This design was run with modified .lib files in place of the original ASAP7 PDK's. Gate delays, capacitances and power were changed (see the excerpt below), so these are not the results of the original ASAP7. The PDK's .lef, .gds and wire RC files are unchanged.

### src/rtl/apb_slave_regbank.sv
// APB responder: DEPTH-1 read/write words plus a read-only status word holding
// completed-write and aborted-transfer counts, with programmable wait states.
//
// state  | meaning
// IDLE   | no transfer in flight; a setup phase (psel && !penable) starts one
// ACCESS | access phase; wcnt counts wait states until pready, or !psel aborts
module apb_slave_regbank #(
  parameter int          DEPTH       = 16,
  parameter int          WAIT_CYCLES = 0,
  parameter logic [31:0] RESET_VAL   = 32'h0
) (
  input  logic        clk,
  input  logic        rst_n,
  input  logic        psel,
  input  logic        penable,
  input  logic        pwrite,
  input  logic [31:0] paddr,
  input  logic [31:0] pwdata,
  output logic [31:0] prdata,
  output logic        pready
);

  localparam int            AW       = $clog2(DEPTH);
  localparam logic [AW-1:0] STAT_IDX = AW'(DEPTH - 1);
  localparam logic [3:0]    WAIT_TC  = 4'(WAIT_CYCLES);

  typedef enum logic {IDLE, ACCESS} state_t;

  state_t        state_q, state_d;
  logic [3:0]    wcnt_q, wcnt_d;
  logic [31:0]   regs [DEPTH-1];
  logic [15:0]   wr_cnt_q;
  logic [15:0]   abort_cnt_q;
  logic [AW-1:0] idx;
  logic          unmapped;
  logic          commit;
  logic          abort;
  logic [31:0]   status;

  assign idx      = paddr[AW+1:2];
  assign unmapped = |paddr[31:AW+2];
  assign status   = {abort_cnt_q, wr_cnt_q};

  always_ff @(posedge clk or negedge rst_n) begin
    if (!rst_n) begin
      state_q <= IDLE;
      wcnt_q  <= 4'd0;
    end else begin
      state_q <= state_d;
      wcnt_q  <= wcnt_d;
    end
  end

  always_comb begin
    state_d = state_q;
    wcnt_d  = wcnt_q;
    pready  = 1'b0;
    commit  = 1'b0;
    abort   = 1'b0;
    case (state_q)
      IDLE: begin
        // psel && penable here is a protocol violation and is simply ignored
        if (psel && !penable) begin
          state_d = ACCESS;
          wcnt_d  = 4'd0;
        end
      end
      ACCESS: begin
        if (!psel) begin
          abort   = 1'b1;
          state_d = IDLE;
        end else if (penable) begin
          if (wcnt_q == WAIT_TC) begin
            pready  = 1'b1;
            state_d = IDLE;
            commit  = pwrite && !unmapped && (idx != STAT_IDX);
          end else begin
            wcnt_d = wcnt_q + 4'd1;
          end
        end
      end
    endcase
  end

  // prdata is driven only in the completing read cycle so the master can OR slaves
  always_comb begin
    prdata = 32'h0;
    if (pready && !pwrite && !unmapped) begin
      if (idx == STAT_IDX) prdata = status;
      else                 prdata = regs[idx];
    end
  end

  always_ff @(posedge clk or negedge rst_n) begin
    if (!rst_n) begin
      for (int i = 0; i < DEPTH - 1; i++) regs[i] <= RESET_VAL;
    end else if (commit) begin
      regs[idx] <= pwdata;
    end
  end

  // write count wraps, abort count saturates; commit and abort are exclusive
  always_ff @(posedge clk or negedge rst_n) begin
    if (!rst_n) begin
      wr_cnt_q    <= 16'h0;
      abort_cnt_q <= 16'h0;
    end else begin
      if (commit) wr_cnt_q <= wr_cnt_q + 16'h1;
      if (abort && abort_cnt_q != 16'hFFFF) abort_cnt_q <= abort_cnt_q + 16'h1;
    end
  end

endmodule

### config.mk
export PLATFORM = asap7
export DESIGN_NAME = apb_slave_regbank
export DESIGN_NICKNAME = d
export VERILOG_FILES = /design/src/rtl/apb_slave_regbank.sv
export SDC_FILE = /design/constraint.sdc
export NUM_CORES = 1
export LEC_CHECK = 0
export ABC_AREA = 1
export BUFFER_PORTS_ARGS = -buffer_cell BUFx2_ASAP7_75t_R
export CORE_ASPECT_RATIO = 1.25
export CORE_MARGIN = 1.2
export CORE_UTILIZATION = 40
export CORNER = TC
export CTS_BUF_LIST = BUFx2_ASAP7_75t_R BUFx4_ASAP7_75t_R BUFx8_ASAP7_75t_R
export CTS_CLUSTER_SIZE = 8
export DETAILED_ROUTE_END_ITERATION = 6
export GPL_ROUTABILITY_DRIVEN = 0
export PLACE_DENSITY_LB_ADDON = 0.1
export SLEW_MARGIN = 20
export SYNTH_ARGS = -nofsm -noshare
export SYNTH_HDL_FRONTEND = slang
export SYNTH_SLANG_ARGS = --single-unit
export TC_NLDM_LIB_FILES = /design/modified/asap7sc7p5t_AO_RVT_TT_nldm_211120.lib /design/modified/asap7sc7p5t_INVBUF_RVT_TT_nldm_220122.lib /design/modified/asap7sc7p5t_OA_RVT_TT_nldm_211120.lib /design/modified/asap7sc7p5t_SIMPLE_RVT_TT_nldm_211120.lib /design/modified/asap7sc7p5t_SEQ_RVT_TT_nldm_220123.lib
export TNS_END_PERCENT = 50
### constraint.sdc
# times in ps, capacitances in fF
create_clock -name clk -period 645 [get_ports clk]
set_input_delay 193.5 -clock clk [delete_from_list [all_inputs] [get_ports clk]]
set_output_delay 193.5 -clock clk [all_outputs]
set_load 3 [all_outputs]
### asap7_excerpts/config.mk
# Some lines of asap7/config.mk
# The design's config.mk overrides what is set with ?=.
export DONT_USE_CELLS          = *x1p*_ASAP7* *xp*_ASAP7*
export DONT_USE_CELLS          += SDF* ICG*
export MIN_ROUTING_LAYER       ?= M2
export MIN_CLK_ROUTING_LAYER   ?= M4
export MAX_ROUTING_LAYER       ?= M7
### asap7_excerpts/tech.lef
# Some lines of asap7/lef/asap7_tech_1x_201209.lef
LAYER M1
  TYPE ROUTING ;
  DIRECTION VERTICAL ;
  PITCH 0.036 ;
  WIDTH 0.018 ;
END M1
LAYER M2
  TYPE ROUTING ;
  DIRECTION HORIZONTAL ;
  WIDTH 0.018 ;
  PITCH 0.045 0.036 ;
END M2
LAYER M3
  TYPE ROUTING ;
  DIRECTION VERTICAL ;
  PITCH 0.036 ;
  WIDTH 0.018 ;
END M3
LAYER M4
  TYPE ROUTING ;
  DIRECTION HORIZONTAL ;
  PITCH 0.048 ;
  WIDTH 0.024 ;
END M4
LAYER M5
  TYPE ROUTING ;
  DIRECTION VERTICAL ;
  PITCH 0.048 ;
  WIDTH 0.024 ;
END M5
LAYER M6
  TYPE ROUTING ;
  DIRECTION HORIZONTAL ;
  PITCH 0.064 ;
  WIDTH 0.032 ;
END M6
LAYER M7
  TYPE ROUTING ;
  DIRECTION VERTICAL ;
  PITCH 0.064 ;
  WIDTH 0.032 ;
  TYPE ROUTING ;
  DIRECTION VERTICAL ;
END M7
# Some lines of asap7/lef/asap7sc7p5t_28_R_1x_220121a.lef
SITE asap7sc7p5t
  CLASS CORE ;
  SIZE 0.054 BY 0.270 ;
END asap7sc7p5t
### asap7_excerpts/setRC.tcl
# Some lines of asap7/setRC.tcl
# kohm/um and fF/um, for estimates until the routed wires are extracted.
set_layer_rc -layer M2 -resistance 4.62311E-02 -capacitance 1.84542E-01
set_layer_rc -layer M3 -resistance 3.63251E-02 -capacitance 1.53955E-01
set_layer_rc -layer M4 -resistance 2.03083E-02 -capacitance 1.89434E-01
set_layer_rc -layer M5 -resistance 1.93005E-02 -capacitance 1.71593E-01
set_layer_rc -layer M6 -resistance 1.18619E-02 -capacitance 1.76146E-01
set_layer_rc -layer M7 -resistance 1.25311E-02 -capacitance 1.47030E-01
set_wire_rc -signal -resistance 3.23151E-02 -capacitance 1.73323E-01
set_wire_rc -clock -resistance 5.13971E-02 -capacitance 1.44549E-01
### asap7_excerpts/modified/cells.lib
/* Modified .lib (not the original ASAP7 values) */
/* Excerpt of the modified library that the flow read. Cells: for some kinds of gate, the type with
   the most instances after synthesis of run 1. It also covers part of the worst setup path after
   synthesis of run 1. Some of that path's arcs have their delay table, with only the index points
   near the path's slews and loads. The other tables are samples, cut to their first index points.
   All files have the units and conditions of the first. Everything else is left out. */
/* /design/modified/asap7sc7p5t_AO_RVT_TT_nldm_211120.lib (modified) */
library (asap7sc7p5t_AO_RVT_TT_nldm_211120) {
  delay_model : table_lookup;
  capacitive_load_unit (1,ff);
  leakage_power_unit : "1pW";
  time_unit : "1ps";
  voltage_unit : "1V";
  nom_voltage : 0.7;
  lu_table_template (delay_template_7x7_x1) {
    variable_1 : input_net_transition;
    variable_2 : total_output_net_capacitance;
  }
  power_lut_template (power_template_7x7_x1) {
    variable_1 : input_transition_time;
    variable_2 : total_output_net_capacitance;
  }
  cell (AOI21x1_ASAP7_75t_R) {
    area : 0.11664;
    leakage_power () {
      value : 289.467;
    }
    pin (Y) {
      direction : output;
      function : "(!A1 * !B) + (!A2 * !B)";
      max_capacitance : 23.04;
      timing () {
        related_pin : "A1";
        timing_sense : negative_unate;
        timing_type : combinational;
        cell_rise (delay_template_7x7_x1) {
          index_1 ("5, 10");
          index_2 ("0.36, 0.72, 1.44");
          values ( \
            "11.0201, 13.0811, 17.041", \
            "12.7023, 14.7436, 18.7273" \
          );
        }
      }
      internal_power () {
        related_pin : "B";
        when : "(!A1 * !A2)";
        rise_power (power_template_7x7_x1) {
          index_1 ("5, 10, 20");
          index_2 ("0.36, 0.72, 1.44");
          values ( \
            "0.268876, 0.27306, 0.278165", \
            "0.262787, 0.26799, 0.272698", \
            "0.262509, 0.262444, 0.264078" \
          );
        }
      }
    }
    pin (A1) {
      direction : input;
      capacitance : 1.17927;
      rise_capacitance : 1.16476;
      fall_capacitance : 1.17927;
    }
    pin (A2) {
      direction : input;
      capacitance : 1.02109;
      rise_capacitance : 1.02109;
      fall_capacitance : 1.02021;
    }
    pin (B) {
      direction : input;
      capacitance : 1.20243;
      rise_capacitance : 1.20243;
      fall_capacitance : 1.20034;
    }
  }
}
/* /design/modified/asap7sc7p5t_INVBUF_RVT_TT_nldm_220122.lib (modified) */
library (asap7sc7p5t_INVBUF_RVT_TT_nldm_211120) {
  lu_table_template (delay_template_7x7_x1) {
    variable_1 : input_net_transition;
    variable_2 : total_output_net_capacitance;
  }
  cell (BUFx2_ASAP7_75t_R) {
    area : 0.0729;
    leakage_power () {
      value : 160.983;
    }
    pin (Y) {
      direction : output;
      function : "A";
      max_capacitance : 92.16;
      timing () {
        related_pin : "A";
        timing_sense : positive_unate;
        timing_type : combinational;
        cell_rise (delay_template_7x7_x1) {
          index_1 ("40, 80, 160");
          index_2 ("2.88, 5.76, 11.52");
          values ( \
            "31.9712, 38.2366, 50.1372", \
            "39.6426, 45.9535, 57.918", \
            "49.9239, 56.338, 68.331" \
          );
        }
      }
    }
    pin (A) {
      direction : input;
      capacitance : 0.662506;
      rise_capacitance : 0.662506;
      fall_capacitance : 0.662445;
    }
  }
  cell (INVx1_ASAP7_75t_R) {
    area : 0.04374;
    leakage_power () {
      value : 92.5974;
    }
    pin (Y) {
      direction : output;
      function : "!A";
      max_capacitance : 46.08;
      timing () {
        related_pin : "A";
        timing_sense : negative_unate;
        timing_type : combinational;
        cell_rise (delay_template_7x7_x1) {
          index_1 ("10, 20, 40, 80, 160");
          index_2 ("0.72, 1.44, 2.88");
          values ( \
            "12.2661, 16.3784, 24.4112", \
            "16.3464, 21.5287, 29.8421", \
            "22.1228, 29.185, 39.8129", \
            "29.7282, 39.6539, 54.6244", \
            "40.2769, 54.0096, 74.816" \
          );
        }
      }
    }
    pin (A) {
      direction : input;
      capacitance : 0.787309;
      rise_capacitance : 0.787309;
      fall_capacitance : 0.786952;
    }
  }
}
/* /design/modified/asap7sc7p5t_OA_RVT_TT_nldm_211120.lib (modified) */
library (asap7sc7p5t_OA_RVT_TT_nldm_211120) {
  lu_table_template (delay_template_7x7_x1) {
    variable_1 : input_net_transition;
    variable_2 : total_output_net_capacitance;
  }
  cell (OAI21x1_ASAP7_75t_R) {
    area : 0.11664;
    leakage_power () {
      value : 240.946;
    }
    pin (Y) {
      direction : output;
      function : "(!A1 * !A2) + (!B)";
      max_capacitance : 46.08;
      timing () {
        related_pin : "A1";
        timing_sense : negative_unate;
        timing_type : combinational;
        cell_rise (delay_template_7x7_x1) {
          index_1 ("5, 10");
          index_2 ("0.72, 1.44, 2.88");
          values ( \
            "19.1135, 24.3856, 34.8488", \
            "21.9199, 27.245, 37.7742" \
          );
        }
      }
    }
    pin (A1) {
      direction : input;
      capacitance : 1.01228;
      rise_capacitance : 1.01228;
      fall_capacitance : 0.998316;
    }
    pin (A2) {
      direction : input;
      capacitance : 0.866772;
      rise_capacitance : 0.866772;
      fall_capacitance : 0.866704;
    }
    pin (B) {
      direction : input;
      capacitance : 1.13813;
      rise_capacitance : 1.13618;
      fall_capacitance : 1.13813;
    }
  }
}
/* /design/modified/asap7sc7p5t_SIMPLE_RVT_TT_nldm_211120.lib (modified) */
library (asap7sc7p5t_SIMPLE_RVT_TT_nldm_211120) {
  lu_table_template (delay_template_7x7_x1) {
    variable_1 : input_net_transition;
    variable_2 : total_output_net_capacitance;
  }
  power_lut_template (power_template_7x7_x1) {
    variable_1 : input_transition_time;
    variable_2 : total_output_net_capacitance;
  }
  cell (AND3x1_ASAP7_75t_R) {
    area : 0.08748;
    leakage_power () {
      value : 218.649;
    }
    pin (Y) {
      direction : output;
      function : "(A * B * C)";
      max_capacitance : 46.08;
      timing () {
        related_pin : "A";
        timing_sense : positive_unate;
        timing_type : combinational;
        cell_rise (delay_template_7x7_x1) {
          index_1 ("5, 10, 20");
          index_2 ("0.72, 1.44, 2.88");
          values ( \
            "29.7884, 34.9324, 43.7297", \
            "31.5506, 36.759, 45.4553", \
            "35.4485, 40.5072, 49.2891" \
          );
        }
      }
    }
    pin (A) {
      direction : input;
      capacitance : 0.53078;
      rise_capacitance : 0.530192;
      fall_capacitance : 0.53078;
    }
    pin (B) {
      direction : input;
      capacitance : 0.497714;
      rise_capacitance : 0.497714;
      fall_capacitance : 0.486991;
    }
    pin (C) {
      direction : input;
      capacitance : 0.497061;
      rise_capacitance : 0.497061;
      fall_capacitance : 0.485349;
    }
  }
  cell (NAND2x1_ASAP7_75t_R) {
    area : 0.08748;
    leakage_power () {
      value : 206.192;
    }
    pin (Y) {
      direction : output;
      function : "(!A) + (!B)";
      max_capacitance : 46.08;
      timing () {
        related_pin : "A";
        timing_sense : negative_unate;
        timing_type : combinational;
        cell_rise (delay_template_7x7_x1) {
          index_1 ("5, 10, 20");
          index_2 ("0.72, 1.44");
          values ( \
            "16.0845, 20.679", \
            "18.7434, 23.4887", \
            "24.4136, 29.0695" \
          );
        }
      }
      timing () {
        related_pin : "B";
        timing_sense : negative_unate;
        timing_type : combinational;
        cell_rise (delay_template_7x7_x1) {
          index_1 ("10, 20");
          index_2 ("5.76, 11.52");
          values ( \
            "47.4179, 82.7571", \
            "52.9331, 88.4845" \
          );
        }
      }
    }
    pin (A) {
      direction : input;
      capacitance : 1.31694;
      rise_capacitance : 1.31694;
      fall_capacitance : 1.26878;
    }
    pin (B) {
      direction : input;
      capacitance : 1.31714;
      rise_capacitance : 1.31516;
      fall_capacitance : 1.31714;
    }
  }
  cell (NOR2x1_ASAP7_75t_R) {
    area : 0.08748;
    leakage_power () {
      value : 150.175;
    }
    pin (Y) {
      direction : output;
      function : "(!A * !B)";
      max_capacitance : 46.08;
      timing () {
        related_pin : "B";
        timing_sense : negative_unate;
        timing_type : combinational;
        cell_fall (delay_template_7x7_x1) {
          index_1 ("20, 40, 80, 160, 320");
          index_2 ("0.72, 1.44, 2.88");
          values ( \
            "11.7989, 14.9824, 20.0657", \
            "15.4311, 19.7701, 26.4663", \
            "20.3903, 26.2201, 35.4554", \
            "27.245, 35.1999, 47.7646", \
            "36.7294, 47.5551, 64.3222" \
          );
        }
      }
      internal_power () {
        related_pin : "B";
        rise_power (power_template_7x7_x1) {
          index_1 ("5, 10");
          index_2 ("0.72, 1.44");
          values ( \
            "0.385457, 0.393011", \
            "0.373236, 0.38486" \
          );
        }
      }
    }
    pin (A) {
      direction : input;
      capacitance : 0.871183;
      rise_capacitance : 0.838456;
      fall_capacitance : 0.871183;
    }
    pin (B) {
      direction : input;
      capacitance : 0.884947;
      rise_capacitance : 0.884947;
      fall_capacitance : 0.882798;
    }
  }
  cell (NOR3x1_ASAP7_75t_R) {
    area : 0.16038;
    pin (Y) {
      direction : output;
      function : "(!A * !B * !C)";
      max_capacitance : 46.08;
      timing () {
        related_pin : "B";
        timing_sense : negative_unate;
        timing_type : combinational;
        cell_fall (delay_template_7x7_x1) {
          index_1 ("40, 80");
          index_2 ("2.88, 5.76");
          values ( \
            "30.1945, 40.0558", \
            "40.3325, 53.1754" \
          );
        }
      }
    }
    pin (A) {
      direction : input;
      capacitance : 1.14478;
      rise_capacitance : 1.14478;
      fall_capacitance : 1.1421;
    }
    pin (B) {
      direction : input;
      capacitance : 1.11204;
      rise_capacitance : 1.06746;
      fall_capacitance : 1.11204;
    }
    pin (C) {
      direction : input;
      capacitance : 1.07462;
      rise_capacitance : 1.02534;
      fall_capacitance : 1.07462;
    }
  }
  cell (OR2x2_ASAP7_75t_R) {
    area : 0.08748;
    leakage_power () {
      value : 255.316;
    }
    pin (Y) {
      direction : output;
      function : "(A) + (B)";
      max_capacitance : 92.16;
      timing () {
        related_pin : "A";
        timing_sense : positive_unate;
        timing_type : combinational;
        cell_rise (delay_template_7x7_x1) {
          index_1 ("5, 10");
          index_2 ("1.44, 2.88");
          values ( \
            "26.7268, 31.6003", \
            "29.2752, 34.1717" \
          );
        }
      }
    }
    pin (A) {
      direction : input;
      capacitance : 0.643531;
      rise_capacitance : 0.629232;
      fall_capacitance : 0.643531;
    }
    pin (B) {
      direction : input;
      capacitance : 0.66137;
      rise_capacitance : 0.66137;
      fall_capacitance : 0.65984;
    }
  }
  cell (TIEHIx1_ASAP7_75t_R) {
    area : 0.04374;
    leakage_power () {
      value : 1.75367;
    }
    pin (H) {
      direction : output;
      function : "1";
    }
  }
  cell (XOR2x2_ASAP7_75t_R) {
    area : 0.16038;
    leakage_power () {
      value : 303.905;
    }
    pin (Y) {
      direction : output;
      function : "(A * !B) + (!A * B)";
      max_capacitance : 92.16;
      timing () {
        related_pin : "A";
        timing_sense : positive_unate;
        timing_type : combinational;
        when : "!B";
        cell_rise (delay_template_7x7_x1) {
          index_1 ("5, 10, 20");
          index_2 ("1.44, 2.88");
          values ( \
            "27.5488, 32.221", \
            "28.9915, 33.6604", \
            "31.6665, 36.3137" \
          );
        }
      }
    }
    pin (A) {
      direction : input;
      capacitance : 0.976087;
      rise_capacitance : 0.889496;
      fall_capacitance : 0.976087;
    }
    pin (B) {
      direction : input;
      capacitance : 1.03035;
      rise_capacitance : 1.03035;
      fall_capacitance : 1.0222;
    }
  }
}
/* /design/modified/asap7sc7p5t_SEQ_RVT_TT_nldm_220123.lib (modified) */
library (asap7sc7p5t_SEQ_RVT_TT_nldm_220123) {
  lu_table_template (delay_template_7x7) {
    variable_1 : input_net_transition;
    variable_2 : total_output_net_capacitance;
  }
  power_lut_template (passive_power_template_7x1) {
    variable_1 : input_transition_time;
  }
  cell (DFFASRHQNx1_ASAP7_75t_R) {
    area : 0.37908;
    leakage_power () {
      value : 375.122;
    }
    pin (QN) {
      direction : output;
      function : "IQN";
      max_capacitance : 46.08;
      timing () {
        related_pin : "CLK";
        timing_sense : non_unate;
        timing_type : rising_edge;
        cell_rise (delay_template_7x7) {
          index_1 ("5, 10");
          index_2 ("0.72, 1.44");
          values ( \
            "62.0561, 68.3318", \
            "64.1429, 70.4167" \
          );
        }
      }
    }
    pin (CLK) {
      direction : input;
      capacitance : 0.569366;
      rise_capacitance : 0.569366;
      fall_capacitance : 0.567148;
      internal_power () {
        when : "(!D * !RESETN * !SETN * !QN)";
        rise_power (passive_power_template_7x1) {
          index_1 ("5, 10");
          values ( \
            "0.307066, 0.303724" \
          );
        }
      }
    }
    pin (D) {
      direction : input;
      capacitance : 0.690865;
      rise_capacitance : 0.690865;
      fall_capacitance : 0.687269;
    }
    pin (RESETN) {
      direction : input;
      capacitance : 0.909942;
      rise_capacitance : 0.909942;
      fall_capacitance : 0.906909;
    }
    pin (SETN) {
      direction : input;
      capacitance : 1.32772;
      rise_capacitance : 1.32501;
      fall_capacitance : 1.32772;
    }
    ff (IQN,IQNN) {
      clear : "!SETN";
      clocked_on : "CLK";
      next_state : "!D";
      preset : "!RESETN";
    }
  }
}
(results with the modified .lib)
### After elaboration in Yosys (flattened, before gate mapping)

Cells that the tools add are included.

| word-level totals | value |
|---|---|
| register bits | 517 |
| bits of input ports | 69 |
| output and inout bits | 33 |
| logic and storage cells | 74 |

| operators by class | value |
|---|---|
| add/subtract/negate cells | 3 |
| magnitude comparators | 2 |
| eq/ne operators | 7 |
| mux-type cells | 28 |
| bitwise logic cells | 2 |
| reductions and logical operators | 13 |

Operators with widths:

| kind | number |
|---|---|
| $bwmux W480 | 1 |
| $mux W32 | 5 |
| $bmux W32 S4 | 1 |
| $demux W32 S4 | 1 |
| $add A16 B1 Y16 const B | 2 |
| $reduce_or A26 Y1 | 1 |
| $mux W4 | 4 |
| $ne A16 B16 Y1 const B | 1 |
| $mux W1 | 14 |
| $ne A2 B2 Y1 const B | 4 |
| $pmux W4 S2 | 1 |
| $logic_and A1 B1 Y1 | 7 |
| $ge A5 B5 Y1 const B | 1 |
| $lt A5 B1 Y1 const B | 1 |
| $not A4 Y5 | 1 |
| $add A4 B1 Y4 const B | 1 |
| $eq A4 B4 Y1 const B | 1 |
| $logic_not A4 Y1 | 1 |
| $ne A4 B4 Y1 const B | 1 |
| $reduce_and A4 Y1 | 1 |
| $logic_not A1 Y1 | 3 |
| $pmux W1 S2 | 1 |
| $not A1 Y1 | 1 |

### Longest topological paths before layout

Gate-level depths: netlist of run 1.

| depth | value |
|---|---|
| word-level depth | 8 |
| gate-level depth with buffers | 12 |
| depth with buffers taken out | 11 |

### Least setup slack after synthesis of run 1

No wires, ideal clock.

| timing path | value |
|---|---|
| kind | input-to-output |
| start point | input paddr[14] |
| end point | output prdata[12] |
| arrival time | 494.1 ps |
| required time | 451.5 ps |
| setup slack | -42.6 ps |
| stages | 10 |
| path buffers | 1 |
| cells stage by stage | NOR2x1 > INVx1 > NOR2x1 > NAND2x1 > NOR2x1 > NAND2x1 > NOR2x1 > INVx1 > BUFx2 > NOR3x1 |

| between the ends | value |
|---|---|
| cells in the longest elaborated chain, start to end | 4 |

Ends and longest elaborated chain:

| item | line | source |
|---|---|---|
| start, declared | 17 | `input logic [31:0] paddr,` |
| $reduce_or A26 Y1 | 41 | `assign unmapped = \|paddr[31:AW+2];` |
| $logic_not A1 Y1 | 88 | `if (pready && !pwrite && !unmapped) begin` |
| $logic_and A1 B1 Y1 | 88 |  |
| $mux W32 | 88 |  |
| end, declared | 19 | `output logic [31:0] prdata,` |

No other way between the ends.

### Worst setup path after layout of run 1

| timing path | value |
|---|---|
| start point | input paddr[3] |
| end point | output prdata[18] |

| between the ends | value |
|---|---|
| cells in the longest elaborated chain, start to end | 6 |
| elaborated cells on any way between the ends | 7 |
| those cells by class | eq/ne: 1; mux: 5; bitwise: 1 |

Ends and longest elaborated chain:

| item | line | source |
|---|---|---|
| $not A4 Y5 (implied by the code) | 90 | `else prdata = regs[idx];` |
| $bmux W32 S4 | 90 |  |
| $mux W32 (implied by the code) (2 in series) | 90 |  |
| $mux W32 (*) | 89 | `if (idx == STAT_IDX) prdata = status;` |
| $mux W32 (*) | 88 |  |

Mark *: on every way between the ends. The rest lies on a longest branch, timed or not. The select of a mux whose other input is x is not followed.

### Cells and area after synthesis of run 1, for the excerpt's cell types

Cells by type:

| cell | number | area of all instances (um2) |
|---|---|---|
| NOR2x1 | 699 | 61.149 |
| AOI21x1 | 615 | 71.734 |
| INVx1 | 609 | 26.638 |
| NOR3x1 | 543 | 87.086 |
| DFFASRHQNx1 | 517 | 195.984 |
| BUFx2 | 263 | 19.173 |
| AND3x1 | 47 | 4.112 |
| XOR2x2 | 14 | 2.245 |
| OAI21x1 | 11 | 1.283 |
| NAND2x1 | 8 | 0.700 |
| OR2x2 | 1 | 0.087 |
| TIEHIx1 | 1 | 0.044 |
| other types (16) | 343 | 48.260 |
| total | 3671 | 518.494 |

### Cell delays on the worst setup path before layout of run 1

No wires, ideal clock.

| start of the path | value |
|---|---|
| kind | input-to-output |
| arrival at the input port | 193.5 ps |

Arcs:

| cell | timing arc | edge in and out | input transition (ps) | fanout | load capacitance (fF) | cell delay (ps) | output arrival (ps) |
|---|---|---|---|---|---|---|---|
| NOR2x1 | A->Y | rise->fall | 0.0 | 1 | 0.79 | 7.5 | 201.0 |
| INVx1 | A->Y | fall->rise | 10.1 | 1 | 0.84 | 13.0 | 214.0 |
| NOR2x1 | A->Y | rise->fall | 15.1 | 1 | 1.27 | 14.3 | 228.2 |
| NAND2x1 | A->Y | fall->rise | 15.5 | 1 | 0.88 | 22.9 | 251.2 |
| NOR2x1 | B->Y | rise->fall | 24.9 | 1 | 1.32 | 15.6 | 266.7 |
| NAND2x1 | B->Y | fall->rise | 16.0 | 6 | 8.42 | 67.1 | 333.8 |
| NOR2x1 | B->Y | rise->fall | 125.1 | 3 | 2.59 | 40.1 | 373.9 |
| INVx1 | A->Y | fall->rise | 44.3 | 3 | 2.35 | 37.3 | 411.3 |
| BUFx2 | A->Y | rise->rise | 44.0 | 10 | 10.67 | 49.2 | 460.4 |
| NOR3x1 | B->Y | rise->fall | 52.0 | 1 | 3.00 | 33.7 | 494.1 |

| end of the path | value |
|---|---|
| arrival time | 494.1 ps |
| required time | 451.5 ps |
| setup slack | -42.6 ps |

(results with the modified .lib)
==> results.json, run 1 <==
{
  "crit_path_end": "prdata[18]",
  "clk_latency_ps": 102,
  "multi_input_area_um2": 269,
  "placementRows": 148,
  "final_nets": 4453,
  "syn_avg_cell_area_um2": 0.141,
  "async_flop_share_pct": 100,
  "htree_levels": 3,
  "ys_seq_elements": 517,
  "die_h_um": 42.7,
  "ys_types": 28,
  "grt_max_degree": 103,
  "skew_ps": 6.61,
  "failed_checks": "negative setup slack",
  "cts_num_sinks": 517,
  "design_area_um2": 596,
  "cp.required_ps": 452,
  "initial_utilization_pct": 40.4,
  "p_total_w": 0.00199,
  "yosysWarnings": 1,
  "route.detailed.wl_per_inst_um": 2.95,
  "vias": 35500,
  "hold_buffers": 0,
  "viasPerCell": 7.45,
  "port_buffers": 99,
  "path_class": "input port to primary output",
  "whs_ps": 84.4,
  "coreArea_mm2": 0.00128,
  "synth_area_um2": 518,
  "power_density_mw_per_mm2": 3340,
  "ys.flop_type": "DFFASRHQNx1",
  "p_leak_nw": 746,
  "period_share_pct": 107,
  "ff2ff_path_depth": 11,
  "fin_crit_ps": 692,
  "layout_commonest_cell": "NOR2x1",
  "cp.arrival_ps": 499,
  "drive_gt1_share_pct": 14.6,
  "post-place-ws_ps": -74.1,
  "diodes": 0,
  "regArea_um2": 196,
  "hold_viol_final": 0,
  "worstReg2RegStart": "wcnt_q[0]$_DFFE_PN0P_",
  "reg2reg_slack_ps": 134,
  "fin_ws_ps": -47.2,
  "drtAntennaViolNets": 0,
  "track_usage_pct": 11.3,
  "finish.utilization_pct": 46.4,
  "cap_violations": 0,
  "synth_cells": 3671,
  "grt_overflow": 0,
  "min_path_type": "input port to async pin",
  "setup_viol": 32,
  "fp.dieW_um": 34.6,
  "grt_pass1_vias": 31800,
  "io_pins": 102,
  "cts-buffers-inserted": 74,
  "wl_mm": 14.0,
  "cp-end-kind": "primary output",
  "crit_start": "paddr[3]",
  "fmax_mhz": 1440,
  "irDropWorstVdd_uv": 2360,
  "root_buffer": "BUFx8",
  "drt_iter0_markers": 404,
  "critPathMaxFanout": 10,
  "rsz0062_at_grt": "true",
  "fp.dieArea_mm2": 0.00148,
  "worstMarginPinSlew_ps": 265,
  "dp.final_hpwl_mm": 9.30,
  "status": "complete, but fails checks",
  "remaining_drc_errors": 0,
  "grt_first_pass_wirelength_mm": 20.2,
  "r2r-end": "regs[278]$_DFFE_PN0P_",
  "slew_violations": 0,
  "synth_seq_area_share_pct": 37.8,
  "cts_buffer_depth": 3,
  "cts_tree": "done",
  "clk_pin_slew_worst_paths_ps": 16,
  "fillers": 6838,
  "layout_common_cells": "NOR2x1 (686), AOI21x1 (615), INVx1 (590), NOR3x1 (535)",
  "area_growth_pct": 14.9,
  "place_area_um2": 568,
  "drtPass1Iterations": 4,
  "cp-start-kind": "input port",
  "slew_headroom_pct": 17.1
}
## routing by layer
metal  vias to the layer above  GRT usage (%)  routed length [um]
M4                         193           2.28                1080
M5                           0           1.94                 254
M7                           -              0                   0
M3                        1542           24.4                7310
M1                       12700              -                   -
M6                           0              0                   0
M2                       21100           25.9                5390
## logic make-up after synthesis
group	after synthesis	share of synthesized area [%]
flip-flops	517	37.8
buffers and inverters	965	10.9
other	1	0.00844
AND/OR/NAND/NOR	1316	29.9
AO/OA/AOI/OAI	855	20.8
XOR/XNOR	17	0.526
## worst min-delay path by stage
stage | from | to | slack, ps | cells after the start
after floorplan | abort_cnt_q[15]$_DFFE_PN0P_ | abort_cnt_q[14]$_DFFE_PN0P_ | 83 | 1
after global placement | abort_cnt_q[15]$_DFFE_PN0P_ | abort_cnt_q[14]$_DFFE_PN0P_ | 88 | 1
after detailed placement | abort_cnt_q[15]$_DFFE_PN0P_ | abort_cnt_q[14]$_DFFE_PN0P_ | 88 | 1
after CTS | rst_n | wcnt_q[2]$_DFFE_PN0P_ | 73 | 1
after global routing | rst_n | wcnt_q[2]$_DFFE_PN0P_ | 73 | 1
final | rst_n | wcnt_q[2]$_DFFE_PN0P_ | 84 | 1
## Yosys cell counts, types with 4 or more instances
master,instances,area share (%)
AND3x1,47,0.79
AOI22x1,192,5.4
NOR3x1,543,17
NOR2x1,699,12
AOI221x1,32,1.3
AOI21x1,615,14
OAI21x1,11,0.25
BUFx6f,47,1.3
BUFx2,263,3.7
DFFASRHQNx1,517,38
INVx1,609,5.1
XOR2x2,14,0.43
INVx2,4,0.045
BUFx3,40,0.67
NAND2x1,8,0.13
AND2x2,10,0.17
## cell type report
| type | count | share of cell area, % |
|---|---|---|
| clock buffer | 77 | 2.26 |
| clock inverter | 3 | 0.0343 |
| inverter | 615 | 4.70 |
| multi-input combinational | 2188 | 45.1 |
| sequential | 517 | 32.9 |
| tap | 371 | 1.82 |
| tie | 517 | 3.79 |
| timing repair buffer | 471 | 9.42 |
## where the power goes
| group | total (W) | internal [W] | switching (W) | leakage [nW] |
|---|---|---|---|---|
| sequential | 0.000641 | 0.000629 | 0.0000123 | 96.2 |
| clock | 0.00100 | 0.000599 | 0.000403 | 22.1 |
| combinational | 0.000345 | 0.000120 | 0.000225 | 627 |
## flip-flops by register name, indices dropped and copies added (netlist names)
| signal | flops |
|---|---|
| regs | 480 |
| abort_cnt_q | 16 |
| wr_cnt_q | 16 |
| wcnt_q | 4 |
| state_q | 1 |
## worst max-delay path: stages
cell     delay (ps)
BUFx12f          15
INVx5            11
BUFx6f           16
NOR2x2           20
BUFx12f          28
BUFx12f          27
BUFx3            29
AOI22x1          19
AOI21x1          19
NOR2x1           18
INVx2            14
NOR3x1           24
NOR3x1           18
BUFx3            25
## what timing repair did
action                                  CTS  global route
setup buffers                             8            32
endpoints found under the setup margin   32            32
pin swaps                                39            41
cloned                                    4             7
gates resized for setup                 116            67
## per-stage QoR
stage                     TNS (ps)  instances
after detailed placement    -27479       4626
final                        -1141       4759
after CTS                    -1131       4718
after global routing         -1500       4759
after floorplan               -107       4187
after global placement      -26446       4626
Note: power is estimated with default switching activity, not from simulation.
==> run 2: changes to the inputs <==
GPL_TIMING_DRIVEN = 0   (was unset)
(results with the modified .lib)
==> results.json, run 2 (same netlist as run 1, synthesis figures left out) <==
{
  "root_buffer": "BUFx8",
  "slew_violations": 0,
  "grt_pass1_vias": 31500,
  "p_switching_w": 0.000650,
  "drt_iter0_markers": 486,
  "die_h_um": 42.7,
  "diodes": 0,
  "crit_start": "paddr[2]",
  "track_usage_pct": 12.7,
  "final_nets": 4433,
  "fp.dieArea_mm2": 0.00148,
  "layout_common_cells": "NOR2x1 (675), AOI21x1 (615), INVx1 (584), NOR3x1 (541)",
  "cts-buffers-inserted": 74,
  "hold_buffers": 0,
  "slowest_delay_ps": 48,
  "cp-start-kind": "input port",
  "cts_buffer_depth": 3,
  "drive_gt1_share_pct": 14.5,
  "multi_input_area_um2": 269,
  "layout_commonest_cell": "NOR2x1",
  "clk_latency_ps": 105,
  "critPathMaxFanout": 7,
  "fp.dieW_um": 34.6,
  "fin_ws_ps": -56.9,
  "status": "complete, but fails checks",
  "period_share_pct": 109,
  "fmax_mhz": 1420,
  "fillers": 6870,
  "largestRegisters": "regs x480, abort_cnt_q x16, wr_cnt_q x16",
  "dp.final_hpwl_mm": 11.8,
  "largest_reg_flops": 480,
  "setup_viol": 32,
  "worst_path_most_repeated_cell": "NOR2x2",
  "min_path_type": "input port to async pin",
  "slew_headroom_pct": 45.3,
  "cp.required_ps": 452,
  "clk_pin_slew_worst_paths_ps": 16,
  "path_class": "input port to primary output",
  "route.detailed.wl_per_inst_um": 3.31,
  "irDropWorstVdd_uv": 2360,
  "switching_share_pct": 32.6,
  "cts_tree": "done",
  "power_density_mw_per_mm2": 3400,
  "post-place-ws_ps": -174,
  "initial_utilization_pct": 40.4,
  "largest-register": "regs",
  "seq_power_share_pct": 32.2,
  "hold_viol_final": 0,
  "skew_ps": 7.62,
  "p_int_w": 0.00134,
  "rsz0062_at_grt": "true",
  "viasPerCell": 7.58,
  "worstMarginPinSlew_ps": 175,
  "regArea_um2": 196,
  "cts_num_sinks": 517,
  "cp-end-kind": "primary output",
  "vias": 35900,
  "grt_first_pass_wirelength_mm": 21.9,
  "io_pins": 102,
  "failed_checks": "negative setup slack",
  "cp.arrival_ps": 508,
  "slowest_stage": "AND3x4",
  "finalSetupTns_ps": -1459,
  "cap_violations": 0,
  "power_frac_clock_pct": 51.2,
  "coreArea_mm2": 0.00128,
  "drtPass1Iterations": 4,
  "p_comb_share_pct": 16.6,
  "wl_mm": 15.7,
  "p_leak_nw": 716,
  "placementRows": 148,
  "remaining_drc_errors": 0,
  "fin_crit_ps": 702,
  "grt_max_degree": 57,
  "path_cells": "BUFx12f, NOR2x2, INVx3, BUFx6f, BUFx12f, NOR2x2, AOI221x1, NOR2x1, INVx1, AND3x4, NOR2x2, BUFx6f",
  "worstReg2RegStart": "wcnt_q[0]$_DFFE_PN0P_",
  "area_growth_pct": 13.2,
  "htree_levels": 3,
  "drtAntennaViolNets": 0,
  "port_buffers": 67,
  "grt_overflow": 0
}
run 2: cell type report:
type	count	area share, %
buffer	349	5.84
multi-input combinational	2188	45.7
sequential	517	33.4
clock buffer	79	2.35
clock inverter	2	0.0224
tie	517	3.85
inverter	615	4.70
timing repair buffer	102	2.25
tap	371	1.84
run 2: worst max-delay path: cells and delay by family:
kind	cells	cell delay (ps)
compound gates	1	36
buf+inv	6	135
simple gates	5	125
run 2: power groups by stage:
stage	registers [W]	logic [W]	clock network, W
3_3_place_gp	0.000659	0.000290	0
5_1_grt	0.000642	0.000344	0.00107
6_report	0.000641	0.000332	0.00102
3_5_place_dp	0.000657	0.000304	0
4_1_cts	0.000642	0.000329	0.00103
2_1_floorplan	0.000654	0.000216	0
run 2: layer usage:
layer	wire length (um)	global-route usage (%)	share of wire (%)
M7	0	0	0
M5	357	2.35	2.3
M4	1030	1.91	6.6
M3	8410	28.4	54
M6	0	0	0
M2	5900	28.5	38
run 2: worst paths after layout:
kind / to / depth (start not counted) / slack [ps]
hold reg to reg: abort_cnt_q[14]$_DFFE_PN0P_ / 1 / 88
min in group clk: abort_cnt_q[14]$_DFFE_PN0P_ / 1 / 88
hold / removal: wcnt_q[0]$_DFFE_PN0P_ / 1 / 86
setup / recovery: prdata[8] / 12 / -57
setup reg to reg: regs[248]$_DFFE_PN0P_ / 12 / 103
max in group asynchronous: regs[323]$_DFFE_PN0P_ / 4 / 304
run 2: repair_timing:
item | CTS | global route
setup buffers | 19 | 3
gates resized for setup | 264 | 40
endpoints found under the setup margin | 33 | 32
gates cloned | 3 | 0
pin swaps | 69 | 44
hold endpoints to repair | 0 | 0
run 2: through the flow:
stage / utilization, % / total power, W / hold WS [ps] / std cells / area (um^2)
after global placement: 43.4 / 0.000950 / 87.8 / 4625 / 557
after global routing: 45.7 / 0.00205 / 77.2 / 4740 / 587
after CTS: 45.6 / 0.00200 / 77.5 / 4737 / 585
after detailed placement: 43.7 / 0.000961 / 87.4 / 4635 / 561
after floorplan: - / 0.000871 / 83.2 / 4187 / 541
final: 45.7 / 0.00199 / 85.5 / 4740 / 587
==> run 3: changes to the inputs <==
CORE_MARGIN = 0.75   (was 1.2)
(results with the modified .lib)
==> results.json, run 3 (same netlist as run 1, synthesis figures left out) <==
{
  "seq_power_share_pct": 32.3,
  "irDropWorstVdd_uv": 2740,
  "die_h_um": 41.8,
  "power_frac_clock_pct": 50.3,
  "clk_latency_ps": 103,
  "cp-end-kind": "primary output",
  "critPathMaxFanout": 10,
  "cts-buffers-inserted": 74,
  "fin_ws_ps": -59.9,
  "root_buffer": "BUFx8",
  "fin_crit_ps": 705,
  "diodes": 0,
  "path_class": "input port to primary output",
  "fp.dieW_um": 33.7,
  "grt_first_pass_wirelength_mm": 22.1,
  "grt_pass1_vias": 31200,
  "final_nets": 4448,
  "cp.arrival_ps": 511,
  "design_area_um2": 592,
  "p_comb_share_pct": 17.4,
  "remaining_drc_errors": 0,
  "layout_common_cells": "NOR2x1 (676), AOI21x1 (615), INVx1 (579), NOR3x1 (540)",
  "drt_iter0_markers": 527,
  "hold_viol_final": 0,
  "cap_violations": 0,
  "r2r-end": "regs[251]$_DFFE_PN0P_",
  "finish.utilization_pct": 46.0,
  "setup_viol": 32,
  "worstMarginPinSlew_ps": 172,
  "place_area_um2": 561,
  "drtPass1Iterations": 5,
  "p_leak_nw": 728,
  "cts_buffer_depth": 3,
  "io_pins": 102,
  "switching_share_pct": 33.1,
  "cts_tree": "done",
  "crit_start": "paddr[3]",
  "min_path_type": "input port to async pin",
  "grt_max_degree": 63,
  "initial_utilization_pct": 40.3,
  "cts_num_sinks": 517,
  "p_total_w": 0.00198,
  "layout_commonest_cell": "NOR2x1",
  "clk_pin_slew_worst_paths_ps": 14,
  "drtAntennaViolNets": 0,
  "drive_gt1_share_pct": 14.9,
  "area_growth_pct": 14.1,
  "largest-register": "regs",
  "period_share_pct": 109,
  "rsz0062_at_grt": "true",
  "finalSetupTns_ps": -1532,
  "dp.final_hpwl_mm": 11.8,
  "post-place-ws_ps": -175,
  "grt_overflow": 0,
  "cp.required_ps": 452,
  "fmax_mhz": 1420,
  "htree_levels": 3,
  "failed_checks": "negative setup slack",
  "largestRegisters": "regs x480, abort_cnt_q x16, wr_cnt_q x16",
  "slew_headroom_pct": 46.3,
  "reg2reg_slack_ps": 100,
  "placementRows": 148,
  "worstReg2RegStart": "wcnt_q[0]$_DFFE_PN0P_",
  "cp-start-kind": "input port",
  "largest_reg_flops": 480,
  "hold_buffers": 0,
  "route.detailed.wl_per_inst_um": 3.37,
  "power_density_mw_per_mm2": 3350,
  "wl_mm": 16.0,
  "track_usage_pct": 13.4,
  "vias": 36200,
  "skew_ps": 6.71,
  "status": "complete, but fails checks",
  "crit_path_end": "prdata[3]",
  "fp.dieArea_mm2": 0.00141,
  "ff2ff_path_depth": 12,
  "p_switching_w": 0.000657,
  "viasPerCell": 7.61,
  "coreArea_mm2": 0.00129,
  "slew_violations": 0,
  "port_buffers": 67,
  "p_int_w": 0.00132
}
run 3: changes by cell type in the layout (fill, tap and decap cells not counted), moves of 2 or more:
cell / previous run / this run
BUFx4f: 19 / 15
BUFx8: 80 / 76
BUFx3: 86 / 79
INVx3: 9 / 7
INVx2: 21 / 29
INVx1: 584 / 579
AND3x4: 7 / 9
BUFx6f: 87 / 95
BUFx12f: 13 / 30
run 3: how the worst min path moves through the flow:
stage	startpoint	end	depth (start not counted)
after floorplan	abort_cnt_q[15]$_DFFE_PN0P_	abort_cnt_q[14]$_DFFE_PN0P_	1
after global placement	abort_cnt_q[15]$_DFFE_PN0P_	abort_cnt_q[14]$_DFFE_PN0P_	1
after detailed placement	abort_cnt_q[15]$_DFFE_PN0P_	abort_cnt_q[14]$_DFFE_PN0P_	1
after CTS	rst_n	regs[316]$_DFFE_PN0P_	1
after global routing	rst_n	regs[315]$_DFFE_PN0P_	1
final	rst_n	regs[315]$_DFFE_PN0P_	1
run 3: critical path, stage by stage:
cell and delay (ps):
BUFx12f 15, INVx8 18, NOR2x2 23, BUFx12f 28
BUFx4f 31, AOI22x1 30, AOI21x1 22, NOR2x1 21
INVx1 21, NOR3x1 31, NOR3x1 28, BUFx3 27
run 3: repair_timing:
action | CTS | global route
gates cloned | 8 | 2
setup buffers | 25 | 4
resized for setup | 299 | 73
setup endpoints to repair | 32 | 32
pin swaps | 77 | 67
run 3: layout make-up:
type / count / area (um^2)
Sequential cell: 517 / 196
Timing Repair Buffer: 115 / 15.8
Clock inverter: 4 / 0.277
Tap cell: 371 / 10.8
Tie cell: 517 / 22.6
Fill cell: 6809 / 694
Clock buffer: 75 / 13.1
Inverter: 615 / 27.7
Buffer: 350 / 36.3
Multi-Input combinational cell: 2189 / 269
run 3: layer usage:
layer	vias up	GRT usage (%)	wire length [um]
M1	12700	-	-
M2	21500	29.7	5980
M5	2	2.31	296
M6	0	0	0
M7	-	0	0
M3	1721	30.4	8720
M4	235	2.22	1020
run 3: metrics by stage:
stage               hold WS (ps)  cells
finish                      88.4   4753
global placement            93.2   4625
global route                79.8   4753
CTS                         77.4   4747
floorplan                   83.2   4187
detailed placement          93.6   4635
run 3: power by group through the flow:
stage / Combinational (W) / Clock [W] / Sequential (W)
after global routing: 0.000357 / 0.00104 / 0.000641
after CTS: 0.000338 / 0.00100 / 0.000641
after detailed placement: 0.000304 / 0 / 0.000656
after floorplan: 0.000216 / 0 / 0.000654
after global placement: 0.000291 / 0 / 0.000658
final: 0.000345 / 0.000996 / 0.000640
